<file path="src/rtl/sub24_pipe_if.sv">
// Handshake and operand/result bundle for sub24_pipe.
// The master side drives operands and out_ready; the slave side is the subtractor.
interface sub24_pipe_if;
    logic        in_valid;
    logic        in_ready;
    logic [23:0] a;
    logic [23:0] b;
    logic        bin;
    logic        out_valid;
    logic        out_ready;
    logic [23:0] diff;
    logic        bout;

    modport master (
        output in_valid, a, b, bin, out_ready,
        input  in_ready, out_valid, diff, bout
    );

    modport slave (
        input  in_valid, a, b, bin, out_ready,
        output in_ready, out_valid, diff, bout
    );
endinterface

</file>
<file path="src/rtl/sub24_pipe.sv">
// Two-stage 24-bit subtractor diff = a - b - bin, split 16/8 with valid/ready on both sides.
// Optional macro SUB24_SAT_EN clamps the result to zero whenever the final borrow-out is set.
module sub24_pipe (
    input  logic             clk,
    input  logic             rst_n,
    sub24_pipe_if.slave      bus
);

    logic        s1_valid;
    logic [15:0] s1_d_lo;
    logic        s1_borrow_mid;
    logic [7:0]  s1_a_hi;
    logic [7:0]  s1_b_hi;

    logic        s2_valid;
    logic [23:0] s2_diff;
    logic        s2_bout;

    logic        s2_ready;
    logic        s1_ready;
    logic [16:0] lo_sub;
    logic [8:0]  hi_sub;
    logic [23:0] diff_next;

    // Ready chain depends only on stage occupancy and out_ready, never on in_valid.
    assign s2_ready    = !s2_valid || bus.out_ready;
    assign s1_ready    = !s1_valid || s2_ready;
    assign bus.in_ready = s1_ready;

    // Bit 16 of the widened low subtraction is the borrow out of bit 15.
    assign lo_sub = {1'b0, bus.a[15:0]} - {1'b0, bus.b[15:0]} - {16'b0, bus.bin};
    assign hi_sub = {1'b0, s1_a_hi} - {1'b0, s1_b_hi} - {8'b0, s1_borrow_mid};

`ifdef SUB24_SAT_EN
    assign diff_next = hi_sub[8] ? 24'h000000 : {hi_sub[7:0], s1_d_lo};
`else
    assign diff_next = {hi_sub[7:0], s1_d_lo};
`endif

    always_ff @(posedge clk) begin
        if (!rst_n) begin
            s1_valid      <= 1'b0;
            s1_d_lo       <= '0;
            s1_borrow_mid <= 1'b0;
            s1_a_hi       <= '0;
            s1_b_hi       <= '0;
            s2_valid      <= 1'b0;
            s2_diff       <= '0;
            s2_bout       <= 1'b0;
        end else begin
            if (s2_ready) begin
                s2_valid <= s1_valid;
                if (s1_valid) begin
                    s2_diff <= diff_next;
                    s2_bout <= hi_sub[8];
                end
            end
            if (s1_ready) begin
                s1_valid <= bus.in_valid;
                if (bus.in_valid) begin
                    s1_d_lo       <= lo_sub[15:0];
                    s1_borrow_mid <= lo_sub[16];
                    s1_a_hi       <= bus.a[23:16];
                    s1_b_hi       <= bus.b[23:16];
                end
            end
        end
    end

    assign bus.out_valid = s2_valid;
    assign bus.diff      = s2_diff;
    assign bus.bout      = s2_bout;

endmodule

</file>
<file path="src/flat_wrapper.sv">
// flat-port wrapper written by rule: the top's interface ports become plain ports
module sub24_pipe_flat 
  (clk, rst_n, bus_in_valid, bus_a, bus_b, bus_bin, bus_out_ready, bus_in_ready, bus_out_valid, bus_diff, bus_bout);
  sub24_pipe_if bus_i ();
  input  logic clk;
  input  logic rst_n;
  input wire logic [$bits(bus_i.in_valid)-1:0] bus_in_valid;
  input wire logic [$bits(bus_i.a)-1:0] bus_a;
  input wire logic [$bits(bus_i.b)-1:0] bus_b;
  input wire logic [$bits(bus_i.bin)-1:0] bus_bin;
  input wire logic [$bits(bus_i.out_ready)-1:0] bus_out_ready;
  output wire logic [$bits(bus_i.in_ready)-1:0] bus_in_ready;
  output wire logic [$bits(bus_i.out_valid)-1:0] bus_out_valid;
  output wire logic [$bits(bus_i.diff)-1:0] bus_diff;
  output wire logic [$bits(bus_i.bout)-1:0] bus_bout;
  assign bus_i.in_valid = bus_in_valid;
  assign bus_i.a = bus_a;
  assign bus_i.b = bus_b;
  assign bus_i.bin = bus_bin;
  assign bus_i.out_ready = bus_out_ready;
  assign bus_in_ready = bus_i.in_ready;
  assign bus_out_valid = bus_i.out_valid;
  assign bus_diff = bus_i.diff;
  assign bus_bout = bus_i.bout;
  sub24_pipe u_core (.clk(clk), .rst_n(rst_n), .bus(bus_i));
endmodule
</file>
<file path="config.mk">
export PLATFORM = ihp-sg13g2
export DESIGN_NAME = sub24_pipe_flat
export DESIGN_NICKNAME = d
export VERILOG_FILES = /design/src/rtl/sub24_pipe_if.sv /design/src/rtl/sub24_pipe.sv /design/src/flat_wrapper.sv
export SDC_FILE = /design/constraint.sdc
export NUM_CORES = 1
export LEC_CHECK = 0
export ABC_AREA = 1
export BUFFER_PORTS_ARGS = -buffer_cell sg13g2_buf_2
export CORE_MARGIN = 20
export CORE_UTILIZATION = 45
export DETAILED_ROUTE_END_ITERATION = 6
export PLACE_DENSITY = 0.8
export SLEW_MARGIN = 20
export SYNTH_ARGS = -nofsm -noshare
export SYNTH_HDL_FRONTEND = slang
export SYNTH_SLANG_ARGS = --single-unit
</file>
<file path="constraint.sdc">
create_clock -name clk -period 1.5 [get_ports clk]
set_clock_uncertainty 0.05 [all_clocks]
set_input_delay 0.075 -clock clk [delete_from_list [all_inputs] [get_ports clk]]
set_output_delay 0.075 -clock clk [all_outputs]
set_load 0.01 [all_outputs]
</file>
==> results.cfg, run 1 <==
[global_route]
use_metal4_pct = 0
grt_usage_pct = 6.99
grt_pass1_vias = 3333
antenna_found_initial = 0
grt_pass1_wl_um = 19500
use_metal2_pct = 18.1
grt.busiest_layer = Metal2
grt_max_degree = 17
overflow = 0
grt_use_metal3_pct = 10.7

[route]
metal4WireLength_um = 278
wl_metal2_um = 6760
viasPerCell = 5.06
dr.first_iter.drc_count = 124
first_pass_iters = 4
vias = 3241
wl_um = 12000
wl_per_cell_um = 18.7
dr_wl_metal3_um = 4960
ant_nets = 0
drcViolationCount = 0

[setup_path]
max_stage_delay_ps = 180
cp.required_ps = 1660
r2r-start = u_core.s1_borrow_mid
timing.critical_path.mode_cell = nand2_2
worstPathCellList = xnor2_1 -> nor2_2 -> a21oi_2 -> xnor2_1 -> a21oi_2 -> nor2_2 -> nor3_2 -> nand2_2 -> nand2_2 -> nand2_2 -> nand2_2 -> a21o_1 -> a21oi_2 -> o21ai_1 -> nor2b_1
cp_slowest_cell = dfrbpq_2
crit_path_end_kind = register
start_kind = register
r2r_setup_slack_ps = -30
r2r_end = u_core.bus.diff[23]
cp.arrival_ps = 1690
path_class = reg -> reg
reg2reg_depth = 15
cp_max_fo = 2
setup.worst_path.start = u_core.s1_borrow_mid
cp-endpoint = u_core.bus.diff[23]

[die]
dieWidth_um = 158
die_h_um = 158
ios = 80
die_area_sq_um = 25000
fp-row-count = 30
start_util_pct = 47.0
tap_cells = 0
coreArea_sq_um = 13300

[sta]
fin_crit_sh_pct = 102
max_clock_freq_mhz = 655
drv_fanout = 1
hold_viol = 0
max-slew-margin-rel_pct = 90.3
rsz0062_at_grt = true
worst_pin_slew_ps = 243
setup_ws_ps = -26.8
worst_hold_slack_ps = 34.0
setup_viol = 2
drv_slew = 0
fin_crit_ps = 1530

[synthesis]
synth_top_cell_area_share_pct = 46.9
synth-warning-count = 1
seq_area_frac_synth_pct = 46.9
synthCells = 421
synth.area.top_cells = dfrbpq_1, a21oi_1, o21ai_1
synth.distinct_cells = 20
syn_area_per_cell_sq_um = 14.9
mappedNetlistArea_sq_um = 6270
yosys_most_used_dff = dfrbpq_1
ys_ff_latch = 60
yosysTopAreaCell = dfrbpq_1

[layout]
final_cell_area_sq_um = 8510
seq_area_sq_um = 2940
multi_input_area_sq_um = 2920
postLayoutCoreUtil_pct = 63.8
final_nets = 692
area_delta_synth_final_pct = 35.8
drive_gt1_share_pct = 20.6
num_antenna_cells = 0
nFillCells = 710

[worst_hold_path]
hp-class = in -> reg
holdPathStages = 5
worstHoldStart = bus_b[1]

[power]
ir_worst_vdd_v = 0.00610
leakagePower_uw = 0.353
powerDensity_nw_per_um2 = 512
total_power_uw = 4350

[cts]
htree_levels = 4
clk_latency_ps = 330
clock-root-buffer = buf_4
cts_buffer_depth = 2
numCtsBuffers = 17
cts.clk_slew.worst_paths_ps = 30
cts_tree = built
cts_sinks = 60

[run_status]
violations = max-fanout violations, negative setup slack
status = complete, but fails checks

[place]
dpl-instance-area_sq_um = 7550
numPortBuffers = 79
dp_slack_ps = -66.1
dp_hpwl_um = 9380
gp_congestion = 0.542

[flow_run]
drv_cap = 0
## layout make-up
cell class | count | area share, %
Sequential cell | 60 | 34.6
Multi-Input combinational cell | 290 | 34.3
Timing Repair Buffer | 159 | 17.8
Tie cell | 60 | 5.12
Clock buffer | 17 | 4.61
Inverter | 51 | 3.26
Clock inverter | 4 | 0.256
## flip-flops by register name, summed over array words and instances (netlist names)
| signal | flops |
|---|---|
| u_core.bus.bout | 1 |
| u_core.s1_b_hi | 8 |
| u_core.s1_valid | 1 |
| u_core.bus.diff | 24 |
| u_core.bus.out_valid | 1 |
| u_core.s1_d_lo | 16 |
| u_core.s1_borrow_mid | 1 |
| u_core.s1_a_hi | 8 |
## worst max-delay path: cells and delay by family, from the launching register on
| kind | cells | cell delay, ps |
|---|---|---|
| AND/OR/NAND/NOR | 8 | 550 |
| AO/OA/AOI/OAI | 5 | 400 |
| XOR/XNOR | 2 | 230 |
| flip-flops | 1 | 180 |
## cell usage after synthesis (2+ instances only)
master	number
xor2_1	13
a21oi_1	73
xnor2_1	35
inv_1	51
buf_1	19
nand2b_1	7
nand3_1	10
nand2_1	14
dfrbpq_1	60
nor3_1	2
and2_1	2
o21ai_1	64
nor2b_1	18
nand2_2	18
nor2_1	24
a21oi_2	6
nor2_2	2
## how the worst min path moves through the flow
stage,endpoint,slack (ps)
2_1_floorplan,u_core.s1_a_hi[0],170
3_3_place_gp,u_core.bus.diff[8],220
3_5_place_dp,u_core.bus.diff[12],230
4_1_cts,u_core.s1_a_hi[5],8
5_1_grt,u_core.s1_d_lo[1],30
6_report,u_core.s1_d_lo[1],30
## through the flow
step	std cells	setup TNS [ps]
after floorplan	480	0
final	641	-36.3
after global placement	578	0
after global routing	641	-504
after CTS	643	-98.8
after detailed placement	578	-191
## kinds of logic after synthesis
logic type             share of synthesized area, %
XOR/XNOR                                       11.1
flip-flops                                     46.9
other                                         0.116
AND/OR/NAND/NOR                                13.8
buffers and inverters                          6.63
AO/OA/AOI/OAI                                  21.4
## cell usage in the layout, fill, tap and decap left out, types with 17 or more instances in the layout
| cell | n |
|---|---|
| dfrbpq_1 | 58 |
| buf_1 | 55 |
| nor2_1 | 22 |
| inv_1 | 55 |
| nand2_2 | 19 |
| o21ai_1 | 64 |
| dlygate4sd3_1 | 22 |
| nor2b_1 | 18 |
| buf_8 | 17 |
| a21oi_1 | 72 |
| buf_2 | 81 |
| xnor2_1 | 35 |
| tiehi | 60 |
## per-layer routing
| metal | vias to the layer above | part of all wire [%] |
|---|---|---|
| Metal1 | 1798 | - |
| Metal5 | - | 0.025 |
| Metal3 | 74 | 41 |
| Metal2 | 1367 | 56 |
| Metal4 | 2 | 2.3 |
## what timing repair did
action / 4_1_cts / 5_1_grt
pin swaps: 6 / 6
endpoints found under the setup margin: 2 / 5
setup buffers: 23 / 4
hold buffers: 21 / 1
gates resized for setup: 5 / 4
cloned: 0 / 0
hold endpoints to repair: 21 / 1
## where the power goes
group / switching [uW] / total (uW) / internal, uW
combinational: 378 / 718 / 340
clock: 453 / 1260 / 810
sequential: 47.0 / 2370 / 2320
(Power assumes the default switching activity.)
==> inputs of run 2 (changes only) <==
--- a/config.mk
+++ b/config.mk
@@ -8,9 +8,10 @@
 export ABC_AREA = 1
 export BUFFER_PORTS_ARGS = -buffer_cell sg13g2_buf_2
 export CORE_MARGIN = 20
-export CORE_UTILIZATION = 45
+export CORE_UTILIZATION = 50
+export CTS_BUF_LIST = sg13g2_buf_4 sg13g2_buf_8 sg13g2_buf_16
 export DETAILED_ROUTE_END_ITERATION = 6
-export PLACE_DENSITY = 0.8
+export PLACE_DENSITY = 0.87
 export SLEW_MARGIN = 20
 export SYNTH_ARGS = -nofsm -noshare
 export SYNTH_HDL_FRONTEND = slang
==> results.cfg, run 2 (synthesis gave the netlist of run 1 again) <==
[route]
viasPerCell = 5.27
wl_um = 14400
vias = 3600
dr.first_iter.drc_count = 191
wl_per_cell_um = 21.1
drcViolationCount = 0
ant_nets = 0
first_pass_iters = 4

[setup_path]
path_class = reg -> reg
cp_max_fo = 2
cp.arrival_ps = 1960
cp.required_ps = 1780
start_kind = register
crit_path_end_kind = register

[place]
dp_hpwl_um = 9510
gp_congestion = 0.523
numPortBuffers = 79
dpl.cell_count = 576

[die]
ios = 80
start_util_pct = 53.2
coreArea_sq_um = 11800
tap_cells = 0
die_h_um = 152
die_area_sq_um = 23100
fp-row-count = 28
dieWidth_um = 152

[cts]
htree_levels = 4
numCtsBuffers = 17
cts_buffer_depth = 2
cts.clk_slew.worst_paths_ps = 30
clock-root-buffer = buf_4
cts_sinks = 60
clk_latency_ps = 450
cts_tree = built

[power]
power_frac_seq_pct = 43.3
p_sw_uw = 1060
ir_worst_vdd_v = 0.00783
p_clk_share_pct = 40.4
p_sw_share_pct = 19.4
powerDensity_nw_per_um2 = 576
leakagePower_uw = 0.227
p_int_uw = 4420
total_power_uw = 5480
combinationalPowerShare_pct = 16.4

[sta]
max-slew-margin-rel_pct = 87.0
worst_pin_slew_ps = 325
setup_ws_ps = -177
hold_viol = 0
rsz0062_at_grt = true
drv_fanout = 1
setup_viol = 5
drv_slew = 0
fin_crit_ps = 1680
fin_crit_sh_pct = 112
max_clock_freq_mhz = 596
finalSetupTns_ps = -464

[global_route]
overflow = 0
grt_max_degree = 17
grt_pass1_wl_um = 21700
grt_pass1_vias = 3515
antenna_found_initial = 0
grt_usage_pct = 8.17

[layout]
stdcell_count = 683
largest_reg_flops = 24
postLayoutCoreUtil_pct = 80.8
final_cell_mix = buf_2, a21oi_1, o21ai_1
multi_input_area_sq_um = 2930
drive_gt1_share_pct = 21.2
area_delta_synth_final_pct = 52.0
num_antenna_cells = 0
final_nets = 734
final_common_cell = buf_2
seq_area_sq_um = 2940
nFillCells = 468

[run_status]
status = complete, but fails checks
violations = max-fanout violations, negative setup slack

[flow_run]
drv_cap = 0

[worst_hold_path]
hp-class = in -> reg
==> run 2: changes by cell type in the layout (fill, tap and decap cells not counted), moves of 2 or more <==
cell,previous run,this run
nor2_2,4,6
dlygate4sd3_1,22,50
buf_8,17,6
nor2_1,22,20
buf_16,0,16
buf_1,55,58
buf_2,81,86
==> run 2: what timing repair did <==
action / CTS / global route
setup endpoints to repair: 1 / 15
endpoints found under the hold margin: 46 / 0
setup buffers: 15 / 23
hold buffers: 53 / 0
pin swaps: 5 / 15
resized for setup: 4 / 19
cloned: 0 / 0
==> run 2: final cells by class <==
class / instances / area share [%]
Timing Repair Buffer: 201 / 22.8
Clock inverter: 4 / 0.229
Tie cell: 60 / 4.57
Inverter: 51 / 2.94
Multi-Input combinational cell: 290 / 30.7
Sequential cell: 60 / 30.9
Clock buffer: 17 / 7.78
==> run 2: final timing paths <==
kind	startpoint	to	slack, ps	cells after the start
setup / recovery	u_core.s1_b_hi[0]	u_core.bus.diff[23]	-180	16
hold / removal	bus_a[5]	u_core.s1_d_lo[7]	10	7
setup reg to reg	u_core.s1_b_hi[0]	u_core.bus.diff[23]	-180	16
hold reg to reg	u_core.bus.diff[3]	u_core.bus.diff[3]	240	2
==> run 2: worst max-delay path, cell delays in order (launching register included) <==
cell	delay, ps
dfrbpq_2	200
xnor2_1	140
nor2_2	60
a21oi_2	80
xnor2_1	100
buf_1	100
a21oi_2	80
nor2_2	40
nor3_2	90
nand2_2	60
nand2_2	50
nand2_2	60
nand2_2	50
a21o_1	140
a21oi_2	80
o21ai_1	50
nor2b_1	110
==> run 2: layer usage <==
metal / GRT usage (%) / wire length (um)
Metal5: 0 / 0
Metal3: 11.3 / 5380
Metal4: 0.236 / 613
Metal2: 22.5 / 8430
==> run 2: stage by stage <==
step	area (sq um)	hold slack (ps)	setup WS (ps)
final	9520	9.85	-177
after global routing	9520	22.2	-242
after CTS	9290	0.616	-7.25
after detailed placement	7540	231	-46.6
after global placement	7540	224	44.9
after floorplan	6690	166	49.1
==> run 2: power groups by stage <==
stage | clock network, uW | logic [uW] | registers (uW)
2_1_floorplan | 0 | 424 | 2390
3_3_place_gp | 0 | 604 | 2380
3_5_place_dp | 0 | 627 | 2390
4_1_cts | 2230 | 781 | 2370
5_1_grt | 2320 | 981 | 2380
6_report | 2210 | 897 | 2370
==> inputs of run 3 (changes only) <==
--- a/config.mk
+++ b/config.mk
@@ -9,7 +9,7 @@
 export BUFFER_PORTS_ARGS = -buffer_cell sg13g2_buf_2
 export CORE_MARGIN = 20
 export CORE_UTILIZATION = 50
-export CTS_BUF_LIST = sg13g2_buf_4 sg13g2_buf_8 sg13g2_buf_16
+export CTS_BUF_LIST = sg13g2_buf_2 sg13g2_buf_4 sg13g2_buf_8
 export DETAILED_ROUTE_END_ITERATION = 6
 export PLACE_DENSITY = 0.87
 export SLEW_MARGIN = 20
==> results.cfg, run 3 (synthesis gave the netlist of run 1 again) <==
[route]
vias = 3266
wl_per_cell_um = 19.7
drcViolationCount = 0
first_pass_iters = 4
ant_nets = 0
dr.first_iter.drc_count = 155
viasPerCell = 5.15
wl_um = 12500

[setup_path]
reg2reg_depth = 15
crit_path_end_kind = register
cp.required_ps = 1660
critPathBufInv = 1
r2r_end = u_core.bus.diff[23]
cp_slowest_cell = dfrbpq_2
worstPathCellList = xnor2_1 -> nor2_2 -> a21oi_2 -> xnor2_1 -> a21oi_2 -> nor2_2 -> nor3_2 -> nand2_2 -> nand2_2 -> nand2_2 -> nand2_2 -> a21o_1 -> buf_1 -> o21ai_1 -> nor2b_1
cp.arrival_ps = 1690
r2r-start = u_core.s1_borrow_mid
cp_max_fo = 2
timing.critical_path.mode_cell = nand2_2
start_kind = register
r2r_setup_slack_ps = -30
path_class = reg -> reg
path_delay_family = simple AND/OR/NAND/NOR gates
max_stage_delay_ps = 190

[sta]
setup_viol = 1
drv_slew = 0
fin_crit_ps = 1530
drv_fanout = 1
fin_crit_sh_pct = 102
finalSetupTns_ps = -28.0
max-slew-margin-rel_pct = 91.5
max_clock_freq_mhz = 654
setup_ws_ps = -28.0
worst_pin_slew_ps = 213
hold_viol = 0
rsz0062_at_grt = true

[run_status]
violations = max-fanout violations, negative setup slack
status = complete, but fails checks

[worst_hold_path]
holdPathStages = 5
holdPathEnd = u_core.s1_borrow_mid
worstHoldStart = bus_b[14]
hp-class = in -> reg

[layout]
drive_gt1_share_pct = 22.1
postLayoutCoreUtil_pct = 71.8
stdcell_count = 634
num_antenna_cells = 0
final_common_cell = buf_2
largest_reg_flops = 24
final_cell_mix = buf_2, a21oi_1, o21ai_1
area_delta_synth_final_pct = 35.1
final_nets = 685

[power]
leakagePower_uw = 0.264
powerDensity_nw_per_um2 = 514
ir_worst_vdd_v = 0.00550
total_power_uw = 4350

[cts]
cts_tree = built
htree_levels = 4
cts_buffer_depth = 2
clock-root-buffer = buf_4
numCtsBuffers = 17
cts_sinks = 60
clk_latency_ps = 330
cts.clk_slew.worst_paths_ps = 30

[die]
dieWidth_um = 152
coreArea_sq_um = 11800
ios = 80
fp-row-count = 28
tap_cells = 0
die_area_sq_um = 23100
die_h_um = 152
start_util_pct = 53.2

[global_route]
antenna_found_initial = 0
grt_usage_pct = 7.67
overflow = 0
grt_pass1_wl_um = 20200
grt_pass1_vias = 3337
grt_max_degree = 17

[place]
gp_congestion = 0.523
dp_slack_ps = -46.6
dp_hpwl_um = 9510
dpl.cell_count = 576
numPortBuffers = 79

[flow_run]
drv_cap = 0
[run 3: report_power, final]
| group | internal [uW] | switching, uW |
|---|---|---|
| combinational | 337 | 384 |
| clock | 810 | 446 |
| sequential | 2320 | 48.1 |
| total | 3470 | 879 |
[run 3: cell type report]
cell class                 instances  area (sq um)
multi-input combinational        290          2920
clock buffer                      17           392
tie                               60           435
clock inverter                     4          21.8
inverter                          51           278
timing repair buffer             152          1480
fill                             559          3320
sequential                        60          2940
[run 3: worst max-delay path by stage]
stage / startpoint / end / cells past startpoint
2_1_floorplan: u_core.s1_borrow_mid / u_core.bus.diff[23] / 15
3_3_place_gp: bus_b[3] / u_core.s1_borrow_mid / 18
3_5_place_dp: bus_b[3] / u_core.s1_borrow_mid / 18
4_1_cts: u_core.s1_borrow_mid / u_core.bus.diff[23] / 15
5_1_grt: u_core.s1_borrow_mid / u_core.bus.diff[23] / 15
6_report: u_core.s1_borrow_mid / u_core.bus.diff[23] / 15
[run 3: repair_timing]
item	in CTS	in global routing
setup buffers	15	2
pin swaps	5	6
resized for setup	4	9
endpoints found under the setup margin	1	4
hold buffers	23	0
hold endpoints to repair	22	0
[run 3: stage by stage]
step                      instance area, sq um  hold WS, ps
after floorplan                           6690          166
after detailed placement                  7540          231
after global routing                      8460         41.4
after global placement                    7540          224
after CTS                                 8450         16.7
final                                     8460         28.6
[run 3: tightest hold or removal path: stages]
cell and delay [ps]:
buf_2 70, nand3_1 60, o21ai_1 60, o21ai_1 50
a21oi_1 60
[run 3: routing by layer]
metal,up-vias,wire length (um),GRT usage (%)
Metal5,-,0,0
Metal3,60,4920,11.2
Metal1,1788,-,-
Metal4,0,251,0
Metal2,1418,7320,20.6
